[config.mk]
export PLATFORM = ihp-sg13g2
export DESIGN_NAME = comm_uart_core_flat
export DESIGN_NICKNAME = d
export VERILOG_FILES = /design/src/rtl/comm_uart_pkg.sv /design/src/rtl/comm_uart_if.sv /design/src/rtl/comm_uart_rx_byte.sv /design/src/rtl/comm_uart_core.sv /design/src/flat_wrapper.sv
export SDC_FILE = /design/constraint.sdc
export NUM_CORES = 1
export LEC_CHECK = 0
export ABC_CLOCK_PERIOD_IN_PS = 1300
export BUFFER_PORTS_ARGS = -buffer_cell sg13g2_buf_4
export CAP_MARGIN = 5
export CELL_PAD_IN_SITES_DETAIL_PLACEMENT = 1
export CELL_PAD_IN_SITES_GLOBAL_PLACEMENT = 1
export CORE_MARGIN = 25
export CORE_UTILIZATION = 33
export DETAILED_ROUTE_END_ITERATION = 12
export GPL_TIMING_DRIVEN = 0
export PLACE_DENSITY = 0.67
export SYNTH_ARGS = -nofsm -noshare
export SYNTH_HDL_FRONTEND = slang
export SYNTH_SLANG_ARGS = --single-unit
[constraint.sdc]
create_clock -name comm_clk -period 1.3 [get_ports comm_clk]
set_input_delay 0 -clock comm_clk [delete_from_list [all_inputs] [get_ports comm_clk]]
set_output_delay 0 -clock comm_clk [all_outputs]
set_load 0.01 [all_outputs]
[src/rtl/comm_uart_pkg.sv]
// comm_uart_pkg: shared constants and FSM encodings for the
// host UART link (RX byte engine, packet assembler, ticket sender).
package comm_uart_pkg;

    localparam int WORK_BYTES        = 44;
    localparam int TICKET_BYTES      = 4;
    localparam int GOLDEN_FIFO_DEPTH = 8;
    localparam int WORK_BITS         = WORK_BYTES * 8;

    typedef enum logic [1:0] {
        RX_IDLE,
        RX_START,
        RX_DATA,
        RX_STOP
    } rx_state_t;

    typedef enum logic [1:0] {
        TX_IDLE,
        TX_LOAD,
        TX_SEND
    } tx_state_t;

    function automatic int bit_clks(input int freq, input int baud);
        return freq / baud;
    endfunction

endpackage

[src/rtl/comm_uart_if.sv]
// comm_uart_if: pipeline-side bundle of the host link
// (ticket strobe in, new work out).
interface comm_uart_if;

    logic         rx_new_golden_ticket;
    logic [31:0]  rx_golden_ticket;
    logic         tx_new_work;
    logic [255:0] tx_midstate;
    logic [95:0]  tx_blockdata;

    modport master (
        output rx_new_golden_ticket,
        output rx_golden_ticket,
        input  tx_new_work,
        input  tx_midstate,
        input  tx_blockdata
    );

    modport slave (
        input  rx_new_golden_ticket,
        input  rx_golden_ticket,
        output tx_new_work,
        output tx_midstate,
        output tx_blockdata
    );

endinterface

[src/rtl/comm_uart_rx_byte.sv]
// comm_uart_rx_byte: 8N1 receiver, 2-flop synchroniser plus
// start/data/stop FSM sampling at bit centres.
module comm_uart_rx_byte
    import comm_uart_pkg::*;
#(
    parameter int BIT_CLKS = 868
) (
    input  logic       clk,
    input  logic       rst_n,
    input  logic       rx,
    output logic [7:0] data,
    output logic       valid,
    output logic       frame_err,
    output logic       busy
);

    localparam int TW = $clog2(BIT_CLKS + 1);
    localparam logic [TW-1:0] LAST = TW'(BIT_CLKS - 1);
    localparam logic [TW-1:0] HALF = TW'(BIT_CLKS / 2 - 1);

    rx_state_t     state;
    logic [2:0]    sync;
    logic [TW-1:0] timer;
    logic [2:0]    bit_cnt;
    logic [7:0]    shift;
    logic          line;
    logic          fall;

    // sync[1:0] is the synchroniser, sync[2] the previous sample
    assign line = sync[1];
    assign fall = sync[2] & ~sync[1];
    assign busy = (state != RX_IDLE);

    always_ff @(posedge clk or negedge rst_n) begin
        if (!rst_n) begin
            sync <= 3'b111;
        end else begin
            sync <= {sync[1:0], rx};
        end
    end

    always_ff @(posedge clk or negedge rst_n) begin
        if (!rst_n) begin
            state     <= RX_IDLE;
            timer     <= '0;
            bit_cnt   <= '0;
            shift     <= '0;
            data      <= '0;
            valid     <= 1'b0;
            frame_err <= 1'b0;
        end else begin
            valid     <= 1'b0;
            frame_err <= 1'b0;
            unique case (state)
                RX_IDLE: begin
                    if (fall) begin
                        state <= RX_START;
                        timer <= '0;
                    end
                end
                RX_START: begin
                    if (timer == HALF) begin
                        timer   <= '0;
                        bit_cnt <= '0;
                        state   <= line ? RX_IDLE : RX_DATA;
                    end else begin
                        timer <= timer + 1'b1;
                    end
                end
                RX_DATA: begin
                    if (timer == LAST) begin
                        timer   <= '0;
                        shift   <= {line, shift[7:1]};
                        bit_cnt <= bit_cnt + 1'b1;
                        if (bit_cnt == 3'd7) begin
                            state <= RX_STOP;
                        end
                    end else begin
                        timer <= timer + 1'b1;
                    end
                end
                RX_STOP: begin
                    if (timer == LAST) begin
                        timer <= '0;
                        state <= RX_IDLE;
                        if (line) begin
                            data  <= shift;
                            valid <= 1'b1;
                        end else begin
                            frame_err <= 1'b1;
                        end
                    end else begin
                        timer <= timer + 1'b1;
                    end
                end
                default: state <= RX_IDLE;
            endcase
        end
    end

endmodule

[src/rtl/comm_uart_core.sv]
// comm_uart_core: host UART link, work packet assembly and ticket TX.
// Define GOLDEN_FIFO_EN for an 8-deep ticket FIFO instead of one slot.
module comm_uart_core
    import comm_uart_pkg::*;
#(
    parameter int comm_clk_frequency = 100000000,
    parameter int baud_rate          = 115200,
    parameter int rx_timeout_bits    = 100
) (
    input  logic       comm_clk,
    input  logic       reset_n,
    input  logic       uart_rx,
    output logic       uart_tx,
    comm_uart_if.slave bus
);

    localparam int BIT_CLKS = bit_clks(comm_clk_frequency, baud_rate);
    localparam int TW       = $clog2(BIT_CLKS + 1);
    localparam int TO_CLKS  = rx_timeout_bits * BIT_CLKS;
    localparam int TOW      = $clog2(TO_CLKS + 1);

    localparam logic [TW-1:0]  LAST      = TW'(BIT_CLKS - 1);
    localparam logic [TOW-1:0] TO_LAST   = TOW'(TO_CLKS - 1);
    localparam logic [5:0]     LAST_WORK = 6'(WORK_BYTES - 1);
    localparam logic [1:0]     LAST_BYTE = 2'(TICKET_BYTES - 1);

    logic [7:0] rx_data;
    logic       rx_valid;
    logic       rx_frame_err;
    logic       rx_busy;

    comm_uart_rx_byte #(
        .BIT_CLKS (BIT_CLKS)
    ) u_rx (
        .clk       (comm_clk),
        .rst_n     (reset_n),
        .rx        (uart_rx),
        .data      (rx_data),
        .valid     (rx_valid),
        .frame_err (rx_frame_err),
        .busy      (rx_busy)
    );

    logic [WORK_BITS-1:0] work;
    logic [5:0]           byte_cnt;
    logic [TOW-1:0]       idle_cnt;
    logic                 done;

    always_ff @(posedge comm_clk or negedge reset_n) begin
        if (!reset_n) begin
            work     <= '0;
            byte_cnt <= '0;
            idle_cnt <= '0;
            done     <= 1'b0;
        end else begin
            done <= 1'b0;
            if (rx_frame_err) begin
                byte_cnt <= '0;
                idle_cnt <= '0;
            end else if (rx_valid) begin
                work     <= {work[WORK_BITS-9:0], rx_data};
                idle_cnt <= '0;
                if (byte_cnt == LAST_WORK) begin
                    byte_cnt <= '0;
                    done     <= 1'b1;
                end else begin
                    byte_cnt <= byte_cnt + 1'b1;
                end
            end else if (rx_busy || byte_cnt == '0) begin
                idle_cnt <= '0;
            end else if (idle_cnt == TO_LAST) begin
                // host went quiet mid-packet: drop the partial work
                byte_cnt <= '0;
                idle_cnt <= '0;
            end else begin
                idle_cnt <= idle_cnt + 1'b1;
            end
        end
    end

    always_ff @(posedge comm_clk or negedge reset_n) begin
        if (!reset_n) begin
            bus.tx_new_work  <= 1'b0;
            bus.tx_midstate  <= '0;
            bus.tx_blockdata <= '0;
        end else begin
            bus.tx_new_work <= done;
            if (done) begin
                bus.tx_midstate  <= work[WORK_BITS-1:96];
                bus.tx_blockdata <= work[95:0];
            end
        end
    end

    tx_state_t     tx_state;
    logic          avail;
    logic [31:0]   head;
    logic          take;

    assign take = (tx_state == TX_IDLE) && avail;

`ifdef GOLDEN_FIFO_EN
    localparam int PW = $clog2(GOLDEN_FIFO_DEPTH);
    localparam int CW = PW + 1;

    logic [31:0]   fifo [GOLDEN_FIFO_DEPTH];
    logic [PW-1:0] wr_ptr;
    logic [PW-1:0] rd_ptr;
    logic [CW-1:0] count;
    logic          empty;
    logic          push;
    logic          pop;

    // an idle sender with an empty FIFO takes the strobe directly
    assign empty = (count == '0);
    assign avail = !empty || bus.rx_new_golden_ticket;
    assign head  = empty ? bus.rx_golden_ticket : fifo[rd_ptr];
    assign pop   = take && !empty;
    assign push  = bus.rx_new_golden_ticket && !(take && empty)
                   && (count != CW'(GOLDEN_FIFO_DEPTH));

    always_ff @(posedge comm_clk or negedge reset_n) begin
        if (!reset_n) begin
            for (int i = 0; i < GOLDEN_FIFO_DEPTH; i++) begin
                fifo[i] <= '0;
            end
            wr_ptr <= '0;
            rd_ptr <= '0;
            count  <= '0;
        end else begin
            if (push) begin
                fifo[wr_ptr] <= bus.rx_golden_ticket;
                wr_ptr       <= wr_ptr + 1'b1;
            end
            if (pop) begin
                rd_ptr <= rd_ptr + 1'b1;
            end
            count <= count + {{PW{1'b0}}, push} - {{PW{1'b0}}, pop};
        end
    end
`else
    assign avail = bus.rx_new_golden_ticket;
    assign head  = bus.rx_golden_ticket;
`endif

    logic [TW-1:0] tx_timer;
    logic [3:0]    tx_bit;
    logic [1:0]    tx_byte;
    logic [9:0]    frame;
    logic [31:0]   word;

    always_ff @(posedge comm_clk or negedge reset_n) begin
        if (!reset_n) begin
            tx_state <= TX_IDLE;
            uart_tx  <= 1'b1;
            tx_timer <= '0;
            tx_bit   <= '0;
            tx_byte  <= '0;
            frame    <= '1;
            word     <= '0;
        end else begin
            unique case (tx_state)
                TX_IDLE: begin
                    if (take) begin
                        word     <= head;
                        tx_state <= TX_LOAD;
                    end
                end
                TX_LOAD: begin
                    frame    <= {1'b1, word[7:0], 1'b0};
                    word     <= {8'h00, word[31:8]};
                    uart_tx  <= 1'b0;
                    tx_timer <= '0;
                    tx_bit   <= '0;
                    tx_byte  <= '0;
                    tx_state <= TX_SEND;
                end
                TX_SEND: begin
                    if (tx_timer != LAST) begin
                        tx_timer <= tx_timer + 1'b1;
                    end else begin
                        tx_timer <= '0;
                        if (tx_bit != 4'd9) begin
                            frame   <= {1'b0, frame[9:1]};
                            uart_tx <= frame[1];
                            tx_bit  <= tx_bit + 1'b1;
                        end else if (tx_byte == LAST_BYTE) begin
                            tx_state <= TX_IDLE;
                        end else begin
                            frame   <= {1'b1, word[7:0], 1'b0};
                            word    <= {8'h00, word[31:8]};
                            uart_tx <= 1'b0;
                            tx_bit  <= '0;
                            tx_byte <= tx_byte + 1'b1;
                        end
                    end
                end
                default: tx_state <= TX_IDLE;
            endcase
        end
    end

endmodule

[src/flat_wrapper.sv]
// flat-port wrapper written by rule: the top's interface ports become plain ports
module comm_uart_core_flat import comm_uart_pkg::*;
#(
    parameter int comm_clk_frequency = 100000000,
    parameter int baud_rate          = 115200,
    parameter int rx_timeout_bits    = 100
)
  (comm_clk, reset_n, uart_rx, uart_tx, bus_rx_new_golden_ticket, bus_rx_golden_ticket, bus_tx_new_work, bus_tx_midstate, bus_tx_blockdata);
  comm_uart_if bus_i ();
  input  logic comm_clk;
  input  logic reset_n;
  input  logic uart_rx;
  output logic uart_tx;
  input wire logic [$bits(bus_i.rx_new_golden_ticket)-1:0] bus_rx_new_golden_ticket;
  input wire logic [$bits(bus_i.rx_golden_ticket)-1:0] bus_rx_golden_ticket;
  output wire logic [$bits(bus_i.tx_new_work)-1:0] bus_tx_new_work;
  output wire logic [$bits(bus_i.tx_midstate)-1:0] bus_tx_midstate;
  output wire logic [$bits(bus_i.tx_blockdata)-1:0] bus_tx_blockdata;
  assign bus_i.rx_new_golden_ticket = bus_rx_new_golden_ticket;
  assign bus_i.rx_golden_ticket = bus_rx_golden_ticket;
  assign bus_tx_new_work = bus_i.tx_new_work;
  assign bus_tx_midstate = bus_i.tx_midstate;
  assign bus_tx_blockdata = bus_i.tx_blockdata;
  comm_uart_core #(.comm_clk_frequency(comm_clk_frequency), .baud_rate(baud_rate), .rx_timeout_bits(rx_timeout_bits)) u_core (.comm_clk(comm_clk), .reset_n(reset_n), .uart_rx(uart_rx), .uart_tx(uart_tx), .bus(bus_i));
endmodule
### Word-level counts from Yosys, hierarchy flattened

Index checks and enable logic that the tools add are counted.

* flip-flop bits (word level): 826
* input port bits: 36
* output and inout port bits: 354
* word-level logic and storage cells: 138

* add/subtract/negate cells: 7
* eq/ne operators: 25
* multiplexer cells: 60
* bitwise gates (word level): 3
* reduce and logical (&&, ||, !) cells: 21

Operators with widths (number)
* $mux W32: 4
* $pmux W32 S3: 1
* $mux W10: 7
* $mux W17: 4
* $pmux W10 S2: 2
* $mux W6: 5
* $pmux W10 S3: 1
* $mux W2: 13
* $add A10 B1 Y10 const B: 2
* $add A17 B1 Y17 const B: 1
* $eq A17 B17 Y1 const B: 1
* $ne A2 B2 Y1 const B: 8
* $mux W1: 12
* $mux W4: 3
* $eq A10 B10 Y1 const B: 1
* $eq A10 B9 Y1 const B: 1
* $ne A10 B10 Y1 const B: 1
* $reduce_and A5 Y1: 2
* $reduce_and A3 Y1: 3
* $eq A2 B2 Y1 const B: 4
* $pmux W2 S4: 1
* $pmux W4 S2: 1
* $reduce_and A4 Y1: 2
* $add A6 B1 Y6 const B: 1
* 25 further kinds: 35

### Longest topological paths before layout

Gate-level depths: netlist of run 1.

* depth in word-level cells: 5
* mapped depth: 9
* gate-level depth less buffers: 5

### Cells and area by module

Synthesis of run 1 repeated with hierarchy kept, for this count alone.

* cell total of the unflattened synthesis: 2066
* area total of the unflattened synthesis: 59102.1 µm²

By module, submodules not included
* comm_uart_core: times used 1, cells each 1931, area each 56239.0 µm², sequential area each 38652.2 µm²
* comm_uart_rx_byte: times used 1, cells each 135, area each 2863.1 µm², sequential area each 1763.6 µm²

### Worst setup path before layout of run 1

No wires, ideal clock.

* kind: reg-to-reg
* from: register u_core.tx_timer[0]
* to: register u_core.word[2]
* setup time: 118 ps
* arrival time: 1229 ps
* required time: 1182 ps
* path slack: -47 ps
* cell stages (with the launch flop): 10
* buffers on the path: 4
* clock period less this slack: 1347 ps
* cell sequence: dfrbpq_1 -> buf_16 -> nand3b_1 -> buf_4 -> nor4_2 -> nor2_2 -> a21o_2 -> buf_16 -> buf_16 -> mux2_1

* word-level cells in the longest chain between the ends: 3

Ends and longest elaborated chain
* start: declaration: line comm_uart_core.sv:146 `logic [TW-1:0] tx_timer;`
* start signal: assignment: line comm_uart_core.sv:180 `tx_timer <= tx_timer + 1'b1;`
* $ne A10 B10 Y1: line comm_uart_core.sv:179 `if (tx_timer != LAST) begin`
* $ne A2 B2 Y1 (no source line)
* $reduce_and A5 Y1 (no source line)
* end signal: assignment: line comm_uart_core.sv:171 `word <= {8'h00, word[31:8]};`
* end signal: assignment: line comm_uart_core.sv:191 `word <= {8'h00, word[31:8]};`
* end: declaration: line comm_uart_core.sv:150 `logic [31:0] word;`

No other way between the ends.
A chain may end at the register's enable or synchronous reset.

### Final worst setup path of run 1

* from: register u_core.tx_timer[3]
* to: register u_core.word[21]

The elaborated chain is that of the path after synthesis.

==> results of run 1 <==
final timing paths:
check / to / slack [ps]
min: u_core.u_rx.sync[0] / 140
min in group asynchronous: u_core.work[96] / 160
max: u_core.word[21] / -2
min reg2reg: u_core.u_rx.sync[1] / 190
max reg2reg: u_core.word[21] / -2
max in group asynchronous: u_core.bus.tx_midstate[141] / 80
through the flow:
stage / TNS [ps] / power, W / hold slack (ps)
2_1_floorplan: -514 / 0.0384 / 50.8
3_3_place_gp: -3269390 / 0.0396 / 130
3_5_place_dp: -464580 / 0.0395 / 127
4_1_cts: -10.2 / 0.0619 / 39.9
5_1_grt: -1370 / 0.0633 / 45.9
6_report: -1.52 / 0.0618 / 137
where the power goes:
| group | switching [W] | internal (W) |
|---|---|---|
| logic | 0.00166 | 0.00230 |
| clock network | 0.00751 | 0.0145 |
| registers | 0.000296 | 0.0355 |
per-layer routing:
metal | GRT usage (%) | vias to the layer above | wire length (um)
Metal1 | - | 9768 | -
Metal2 | 18.5 | 9387 | 72700
Metal4 | 0.0111 | 0 | 1060
Metal3 | 11.4 | 151 | 55800
Metal5 | 0 | - | 0
layout make-up:
| type | count | area (um2) | share of cell area, % |
|---|---|---|---|
| buffer | 136 | 1440 | 1.94 |
| clock buffer | 130 | 5900 | 7.92 |
| clock inverter | 1 | 5.44 | 0.00731 |
| inverter | 14 | 81.6 | 0.110 |
| multi-input combinational | 1115 | 17500 | 23.5 |
| sequential | 825 | 40400 | 54.3 |
| timing repair buffer | 718 | 9150 | 12.3 |
synthesized netlist by cell type:
cell type | n | area, um2
nand2_2 | 1 | 10.9
a221oi_1 | 2 | 29.0
buf_16 | 6 | 272
buf_4 | 6 | 87.1
or3_1 | 3 | 38.1
o21ai_1 | 33 | 299
nand2_1 | 35 | 254
nor3_1 | 8 | 72.6
a21oi_1 | 25 | 227
nor2_1 | 52 | 377
or2_1 | 3 | 27.2
a21o_1 | 15 | 191
nand4_1 | 13 | 142
buf_1 | 109 | 791
or4_1 | 1 | 14.5
nand2b_1 | 26 | 236
a22oi_1 | 6 | 65.1
mux2_1 | 763 | 13800
buf_2 | 31 | 281
or3_2 | 1 | 14.5
xor2_1 | 19 | 276
and3_1 | 1 | 12.7
inv_1 | 13 | 70.8
nand3b_1 | 8 | 102
nor3_2 | 1 | 16.3
and4_1 | 4 | 58.1
and2_1 | 20 | 181
nor2b_1 | 11 | 99.8
inv_4 | 1 | 10.9
nor4_1 | 6 | 65.3
or4_2 | 1 | 16.3
a21o_2 | 1 | 14.5
xnor2_1 | 8 | 116
mux2_2 | 14 | 279
nand3_1 | 30 | 272
nor2_2 | 2 | 21.8
dfrbpq_1 | 825 | 40400
nor4_2 | 2 | 43.5
buf_8 | 6 | 142
state kept, by name, summed over array words and instances, names as in the netlist, 9 cells and up:
signal and count:
u_core.word 32, u_core.work 352, u_core.bus.tx_midstate 256, u_core.u_rx.timer 10
u_core.bus.tx_blockdata 96, u_core.frame 9, u_core.tx_timer 10, u_core.idle_cnt 17
tightest hold or removal path: stages:
cell and delay (ps):
dlygate4sd3_1 350, buf_4 90, inv_1 20
cells by family (layout without fill, tap and decap cells):
kind of cell / count (synthesis) / count (layout) / share of synthesized area, %
XOR/XNOR: 27 / 27 / 0.659
multiplexers: 777 / 777 / 23.7
flip-flops: 825 / 825 / 67.9
AND/OR/NAND/NOR: 229 / 229 / 3.49
buffers and inverters: 172 / 999 / 2.78
AO/OA/AOI/OAI: 82 / 82 / 1.39
repair_timing:
item | CTS | global route
setup endpoints to repair | 920 | 302
hold buffers | 34 | 0
pin swaps | 9 | 14
endpoints found under the hold margin | 34 | 0
setup buffers | 22 | 34
gates resized for setup | 178 | 51
==> metrics, run 1 <==
clock skew 8.54 ps; PwrDens 829 nW/um2; cell area after layout 74,500 um2; core area 178,000 um2; DRT iter0 DRCs 890; Non-Filler Instances 2,939; Initial Utilization 33.5%; slowest stage cell, crit path nor4_2; Post-Syn Nets 2,148; mean post-synth cell area 28.2 um2; Seq cells post-synth 825; PortBufs 389; die area 225,000 um2; die extent in y 475 um; GRT Total Usage 7.33%; Max Buffers Root-to-Sink 3; Hold Path Depth 3; Hold Fails Final Rpt 0; max incr delay on CP 200 ps; Leak 6880 nW; Rel. slew slack 87.3%; Skew-Pair Late Insertion Delay 370 ps; global-route wire length before repair 187 mm; vias per inst 6.57; # Taps 0; WP depth 8; most used cell along the critical path buf_16; Place WS -980 ps; required time of the critical path 1540 ps; share of cells above drive strength 1 24.6%; Final Setup Violations 1; RSZ-0062 raised after global routing true; IO Pins 390; drt drc 0; crit path cell chain or3_2, nor4_2, nor2_2, a21o_2, buf_16, buf_16, buf_16, mux2_1; Max Clk Rate 0.768 GHz; Final Util 41.9%; worst hold start uart_rx; total number of vias 19,300; outcome finished, violations left; GP Congestion 0.510; Seq/Total Area, Yosys 67.9%; CP delay by family, top simple AND/OR/NAND/NOR gates; DR WL/cell 44.1 um; final HPWL from detailed placement 101 mm; max-fanout violation count 1; Max Slew Vio Count 0; drt first pass iters 4; reg2reg path depth 8; commonest non-fill, non-tap cell in the layout dfrbpq_1; global route overflow 0; Inserted Clock Buffers 121; largest net degree at the start of global routing 17; crit path capture type flip-flop; crit path from u_core.tx_timer[3]; CP max FO 8; fin worst setup slack -1.52 ps; area grow syn2layout 25.2%; vias in the first global route 21,700; Reg clk slew, reported paths 30 ps; Cells after DPL 2,742; # nets final 2,967; die width 475 um; startpoint types flip-flop; ant diodes 0; crit path DAT 1540 ps; CP Buf/Inv Count 3; total placed instance area 66,900 um2; Mapped Cells 2,112; Reg2Reg Launch Point u_core.tx_timer[3]; final wirelength 130 mm; CTS tree done; yosys warns 1; critical path class reg2reg; CTS HTree Levels 4; Max VDD drop 13.3 mV; violated checks max-fanout violations, negative setup slack; Hold Path Class in2reg; DRT antenna net count 0; Layout fillers 10,700; post-synth cell types 39; max_cap viols 0; Slew @ Worst Pin 318 ps; std cell rows 111; initial antenna violation count 1; CTS root buffer buf_16; Clock Sinks 825; fin crit period 1300 ps; final period utilization 100%; leading cell types in the layout, fill and taps excluded dfrbpq_1 (813), mux2_1 (763), buf_4 (424); Synth Cell Area 59,500 um2
Power figures use the tool's default switching activity.
==> inputs of run 2 (changes only) <==
--- a/config.mk
+++ b/config.mk
@@ -17,4 +17,5 @@
 export PLACE_DENSITY = 0.67
 export SYNTH_ARGS = -nofsm -noshare
 export SYNTH_HDL_FRONTEND = slang
+export SYNTH_HIERARCHICAL = 1
 export SYNTH_SLANG_ARGS = --single-unit
==> run 2 against run 1 <==
  * Critical endpoint is now u_core/word[16]
  * The run still ends with max-fanout violations, negative setup slack unresolved
  * Synthesized area fell by 0.65%
  * Highest routed layer is now Metal5
  * Critical path type is now in2async
  * First-iteration DRC count decreased by 14%
  * Utilization is 0.27 points higher
==> metrics, run 2 <==
RR Endpoint u_core/word[31]; largest reg by FF count u_core/work; Final Util 42.2% (+0.27 points); mean post-synth cell area 28.6 um2 (+1.6%); global-route wire length before repair 185 mm (-1.0%); WL Metal3 57.3 mm (+2.7%); Max Buffers Root-to-Sink 3 (unchanged); final period utilization 104% (+4.1 points); WP depth 6 (-2); FF-to-FF setup slack -30 ps (-30 ps); Max Slew Vio Count 0 (unchanged); CP delay by family, top buffers and inverters; global route overflow 0 (unchanged); slowest stage cell, crit path dlygate4sd3_1; most common cell in the netlist dfrbpq_1; drt first pass iters 5 (+1); post-synth cell types 36 (-7.7%); CTS tree done; max incr delay on CP 510 ps (+310 ps); Seq/Total Area, Yosys 68.4% (+0.44 points); startpoint types input port; CP Buf/Inv Count 6 (+3); CTS root buffer buf_16; critical path class in2async; GP Congestion 0.539 (+5.8%); synth cell count leaders dfrbpq_1 (825), mux2_1 (785), buf_1 (69); outcome finished, violations left; Final Setup Violations 28 (+27); fin worst setup slack -54.3 ps (-52.8 ps); total number of vias 19,100 (-1.2%); Non-Filler Instances 2,922 (-0.58%); Area contributors post-synth dfrbpq_1 (68%), mux2_1 (24%), buf_1 (0.85%); # Taps 0 (unchanged); Reg2Reg Launch Point u_core/tx_bit[0]; required time of the critical path 1530 ps (about the same); DR WL/cell 44.2 um (+0.21%); Skew-Pair Late Insertion Delay 420 ps (+50 ps); commonest non-fill, non-tap cell in the layout dfrbpq_1; Synth Cell Area 59,100 um2 (-0.65%); area grow syn2layout 26.4%; Hold Fails Final Rpt 0 (unchanged); fin crit period 1350 ps (+52.8 ps); top sig layer Metal5; Largest register FFs 352 (unchanged); leading cell types in the layout, fill and taps excluded dfrbpq_1 (812), mux2_1 (785), buf_4 (419); crit path cell chain buf_4, dlygate4sd3_1, buf_1, buf_1, buf_1, buf_1; largest net degree at the start of global routing 17 (unchanged); Mapped Cells 2,066 (-2.2%); Slew @ Worst Pin 450 ps (+132 ps); max-fanout violation count 1 (unchanged); Max Clk Rate 0.738 GHz (-3.9%); RSZ-0062 raised after global routing true; Seq cells post-synth 825 (unchanged); core area 177,000 um2 (-0.34%); reg2reg path depth 11 (+3); Metal4 WL 1.01 mm (-4.4%); Max VDD drop 17.9 mV (+34%); Leak 6850 nW (-0.38%); CP max FO 8 (unchanged); Layout fillers 10,600 (-1.5%); ant diodes 0 (unchanged); PortBufs 389 (unchanged); Metal2 Wirelength 70.6 mm (-2.8%); Top FF cell, synth dfrbpq_1; initial antenna violation count 0 (-1); die width 473 um (-0.29%); clock skew 84.5 ps (+76.0 ps); final HPWL from detailed placement 98.9 mm (-2.3%); PwrDens 805 nW/um2 (-2.9%); GRT Total Usage 7.26% (-0.070 points); DRT antenna net count 0 (unchanged); drt drc 0 (unchanged); Inserted Clock Buffers 121 (unchanged); std cell rows 111 (unchanged); vias per inst 6.53 (-0.62%); Cells after DPL 2,693 (-1.8%); Hold Path Class in2async; area leader, netlist dfrbpq_1; share of cells above drive strength 1 24.3% (-0.37 points); vias in the first global route 21,300 (-1.6%); crit path capture type async pin; final wirelength 129 mm (-0.37%); biggest regs u_core/work x352, u_core/bus.tx_midstate x256, u_core/bus.tx_blockdata x96; die extent in y 473 um (-0.29%); violated checks max-fanout violations, negative setup slack; Clock Sinks 825 (unchanged); # nets final 2,950 (-0.57%); post-route setup TNS -961 ps (-960 ps); most used cell along the critical path buf_1; yosys warns 5 (+4); Reg clk slew, reported paths 30 ps (about the same); IO Pins 390 (unchanged); max_cap viols 0 (unchanged); die area 224,000 um2 (-0.58%); Initial Utilization 33.3% (-0.10 points); CTS HTree Levels 4 (unchanged); DRT iter0 DRCs 764 (-14%); crit path DAT 1590 ps (+50 ps); Post-Syn Nets 2,102 (-2.1%); top-area cell type share of the netlist area 68.4% (+0.44 points); Rel. slew slack 82.1% (-5.3 points)
-- run 2: cell count changes in the layout (fill, tap and decap cells not counted), sizes merged, moves of 7 or more --
cell,change
a21o,-7
nand2b,-12
mux2,+8
dlygate4sd3,+37
nor2,-11
buf,-34
-- run 2: power breakdown --
part	switching, W	internal (W)
registers	0.000380	0.0354
logic	0.00112	0.00123
clock network	0.00751	0.0145
total	0.00901	0.0511
-- run 2: worst max-delay path by stage --
stage                  startpoint          endpoint  slack, ps
2_1_floorplan  u_core/tx_timer[1]    u_core/word[1]          4
3_3_place_gp              reset_n   u_core/word[29]      -4370
3_5_place_dp              reset_n  u_core/work[244]       -950
4_1_cts        u_core/tx_timer[3]   u_core/word[25]       -100
5_1_grt        u_core/tx_timer[1]   u_core/word[23]       -120
6_report                  reset_n   u_core/word[16]        -50
-- run 2: timing repair --
action | 4_1_cts | 5_1_grt
pin swaps | 7 | 14
endpoints found under the setup margin | 1004 | 157
hold buffers | 34 | 37
gates resized for setup | 178 | 43
setup buffers | 23 | 25
endpoints found under the hold margin | 34 | 40
-- run 2: stage by stage --
step           hold slack [ps]  setup slack, ps  total power, W  instance area (um2)
3_5_place_dp               130             -953          0.0381                66500
3_3_place_gp               128            -4370          0.0384                64700
6_report                   109            -54.3          0.0602                74700
4_1_cts                   43.7            -96.4          0.0602                73800
2_1_floorplan             50.8             4.42          0.0372                59100
5_1_grt                   29.4             -122          0.0617                74700
-- run 2: worst register-to-register path: stages (launching register included) --
cell      delay (ps)
dfrbpq_1         170
buf_4            110
nor2b_2          130
a21oi_2           80
buf_4            120
a21oi_2           80
nand2_2           80
buf_8            100
buf_16            80
buf_1             80
buf_8             80
mux2_1           120
-- run 2: kinds of logic after synthesis --
family,count (synthesis),share of synthesized area (%)
compound gates,76,1.26
xor+xnor,27,0.663
buf+inv,148,2.48
flops,825,68.4
mux,785,24.1
simple gates,205,3.12
-- run 2: final cells by class --
cell class                 count  area (um2)  share of cell area (%)
clock inverter                 1        5.44                 0.00728
timing repair buffer         742        9670                    12.9
buffer                       115        1330                    1.78
multi-input combinational   1093       17300                    23.1
sequential                   825       40400                    54.1
clock buffer                 130        5900                    7.89
inverter                      16        88.9                   0.119
-- run 2: per-layer routing --
metal	track usage [%]	vias to the layer above
Metal1	-	9729
Metal2	17.8	9207
Metal3	11.8	133
Metal4	0.0148	6
Metal5	0	-
==> inputs of run 3 (changes only) <==
--- a/config.mk
+++ b/config.mk
@@ -5,7 +5,7 @@
 export SDC_FILE = /design/constraint.sdc
 export NUM_CORES = 1
 export LEC_CHECK = 0
-export ABC_CLOCK_PERIOD_IN_PS = 1300
+export ABC_CLOCK_PERIOD_IN_PS = 1700
 export BUFFER_PORTS_ARGS = -buffer_cell sg13g2_buf_4
 export CAP_MARGIN = 5
 export CELL_PAD_IN_SITES_DETAIL_PLACEMENT = 1
@@ -14,7 +14,7 @@
 export CORE_UTILIZATION = 33
 export DETAILED_ROUTE_END_ITERATION = 12
 export GPL_TIMING_DRIVEN = 0
-export PLACE_DENSITY = 0.67
+export PLACE_DENSITY = 0.65
 export SYNTH_ARGS = -nofsm -noshare
 export SYNTH_HDL_FRONTEND = slang
 export SYNTH_HIERARCHICAL = 1
==> constraint.sdc (replaced) <==
create_clock -name comm_clk -period 1.7 [get_ports comm_clk]
set_input_delay 0 -clock comm_clk [delete_from_list [all_inputs] [get_ports comm_clk]]
set_output_delay 0 -clock comm_clk [all_outputs]
set_load 0.01 [all_outputs]
==> run 3 against run 2 <==
  * The flow finishes with violations (max-fanout violations)
  * Highest routed layer is now Metal4
  * Critical endpoint is now u_core/word[10]
  * Die area did not move
  * Sequential share of layout area grew 1.2 points
  * Clock-buffer cell count did not move
  * Final area fell by 2.3%
  * Clock skew down 74 ps
  * Non-clock buffer count shrank 64
==> metrics, run 3 (synthesized netlist as in run 2, its figures left out) <==
Clock Sinks 825 (unchanged); Final Setup Violations 0 (-100%); Final Util 41.2% (-0.96 points); Hold Fails Final Rpt 0 (unchanged); CTS HTree Levels 4 (unchanged); reg2reg path depth 10 (-1); fin crit period 1590 ps; Hold Path Depth 3; initial antenna violation count 1 (+1); Reg clk slew, reported paths 30 ps (about the same); Cells after DPL 2,689 (-0.15%); ant diodes 0 (unchanged); Largest register FFs 352 (unchanged); die extent in y 473 um (unchanged); CP max FO 8 (unchanged); std cell rows 111 (unchanged); slowest stage cell, crit path or4_1; total number of vias 18,800 (-1.5%); commonest non-fill, non-tap cell in the layout dfrbpq_1; area grow syn2layout 23.6%; WP depth 10 (+4); Hold Path Class in2reg; GRT Total Usage 7.21% (-0.054 points); GP Congestion 0.540 (about the same); final wirelength 126 mm (-2.5%); CTS root buffer buf_16; die area 224,000 um2 (unchanged); max-fanout violation count 1 (unchanged); Slew @ Worst Pin 372 ps (-78.1 ps); DR WL/cell 44.0 um (-0.31%); crit path capture type flip-flop; Inserted Clock Buffers 121 (unchanged); global route overflow 0 (unchanged); DRT antenna net count 0 (unchanged); crit path DAT 1840 ps (+250 ps); PortBufs 389 (unchanged); most used cell along the critical path buf_16; Metal2 Use GR 17.9% (+0.10 points); Max Buffers Root-to-Sink 3 (unchanged); Leak 6910 nW (+0.87%); share of cells above drive strength 1 21.9% (-2.3 points); Skew-Pair Late Insertion Delay 370 ps (-50 ps); final HPWL from detailed placement 99.1 mm (+0.14%); required time of the critical path 1950 ps (+420 ps); drt drc 0 (unchanged); CP delay by family, top buffers and inverters; drt first pass iters 4 (-1); largest reg by FF count u_core/work; # Taps 0 (unchanged); global-route wire length before repair 183 mm (-0.85%); CTS tree done; core area 177,000 um2 (unchanged); max_cap viols 0 (unchanged); largest net degree at the start of global routing 17 (unchanged); Max Clk Rate 0.629 GHz; outcome finished, violations left; crit path cell chain buf_16, nand3b_1, or4_1, buf_4, a21oi_2, nand2_2, buf_8, buf_16, buf_2, mux2_1; hold slack 148 ps (+38.8 ps); DRT iter0 DRCs 819 (+7.2%); Non-Filler Instances 2,858 (-2.2%); Rel. slew slack 85.2% (+3.1 points); biggest regs u_core/work x352, u_core/bus.tx_midstate x256, u_core/bus.tx_blockdata x96; clock skew 10.5 ps (-74.0 ps); Metal4 global-route usage 0.00557% (-0.0093 points); PwrDens 627 nW/um2 (-22%); IO Pins 390 (unchanged); RSZ-0062 raised after global routing false; violated checks max-fanout violations; startpoint types flip-flop; Max VDD drop 8.34 mV (-53%); CP Buf/Inv Count 5 (-1); die width 473 um (unchanged); critical path class reg2reg; Max Slew Vio Count 0 (unchanged); vias per inst 6.57 (+0.68%); Initial Utilization 33.3% (unchanged); leading cell types in the layout, fill and taps excluded dfrbpq_1 (825), mux2_1 (785), buf_4 (400); post-route setup TNS 0 ps (+961 ps); max incr delay on CP 250 ps (-260 ps); final period utilization 93.5%; vias in the first global route 21,300 (-0.15%); total power 0.0458 W (-24%); most used routing layer Metal2; GR Layer Usage Metal3 11.5% (-0.27 points); # nets final 2,886 (-2.2%)
[run 3: changes by cell type in the layout (fill, tap and decap cells not counted), sizes merged]
cell / before / now
buf: 916 / 889
dlygate4sd3: 71 / 34
[run 3: area by class of cell]
class / count / area (um2)
timing repair buffer: 661 / 8010
multi-input combinational: 1093 / 17200
fill: 10700 / 104000
clock buffer: 130 / 5900
inverter: 16 / 87.1
clock inverter: 1 / 5.44
sequential: 825 / 40400
buffer: 132 / 1400
[run 3: per-stage QoR]
step | area, um2 | setup WS, ps
final | 73000 | 110
after global routing | 73000 | 0.991
after CTS | 72900 | 5.64
after detailed placement | 66400 | -406
after global placement | 64700 | -4520
after floorplan | 59100 | 404
[run 3: worst reg2reg max path, delay by kind of cell (launching register included)]
kind	cells	stage delay, ps
mux	1	160
buf+inv	5	510
simple gates	3	470
compound gates	1	120
flops	1	210
[run 3: path summary, 6_finish.rpt]
kind	startpoint	to	slack (ps)
max in group asynchronous	reset_n	u_core/tx_timer[6]	390
setup reg to reg	u_core/tx_timer[1]	u_core/word[10]	110
min in group asynchronous	reset_n	u_core/work[99]	220
setup / recovery	u_core/tx_timer[1]	u_core/word[10]	110
hold / removal	uart_rx	u_core/u_rx/sync[0]	150
hold reg to reg	u_core/u_rx/sync[0]	u_core/u_rx/sync[1]	190
[run 3: where the power goes]
part	total, W	switching [W]	internal (W)
Combinational	0.00165	0.000790	0.000856
Sequential	0.0273	0.000257	0.0271
Clock	0.0168	0.00571	0.0111
[run 3: repair_timing]
action / 4_1_cts / 5_1_grt
setup buffers: 0 / 5
endpoints found under the setup margin: 326 / 264
gates cloned: 0 / 0
hold buffers: 34 / 0
gates resized for setup: 18 / 22
endpoints found under the hold margin: 34 / 0
[run 3: routing by layer]
metal / wire (um) / up-vias / share of wire [%]
Metal1: - / 9578 / -
Metal2: 69300 / 9115 / 55
Metal3: 55700 / 91 / 44
Metal4: 790 / 0 / 0.63
Metal5: 0 / - / 0
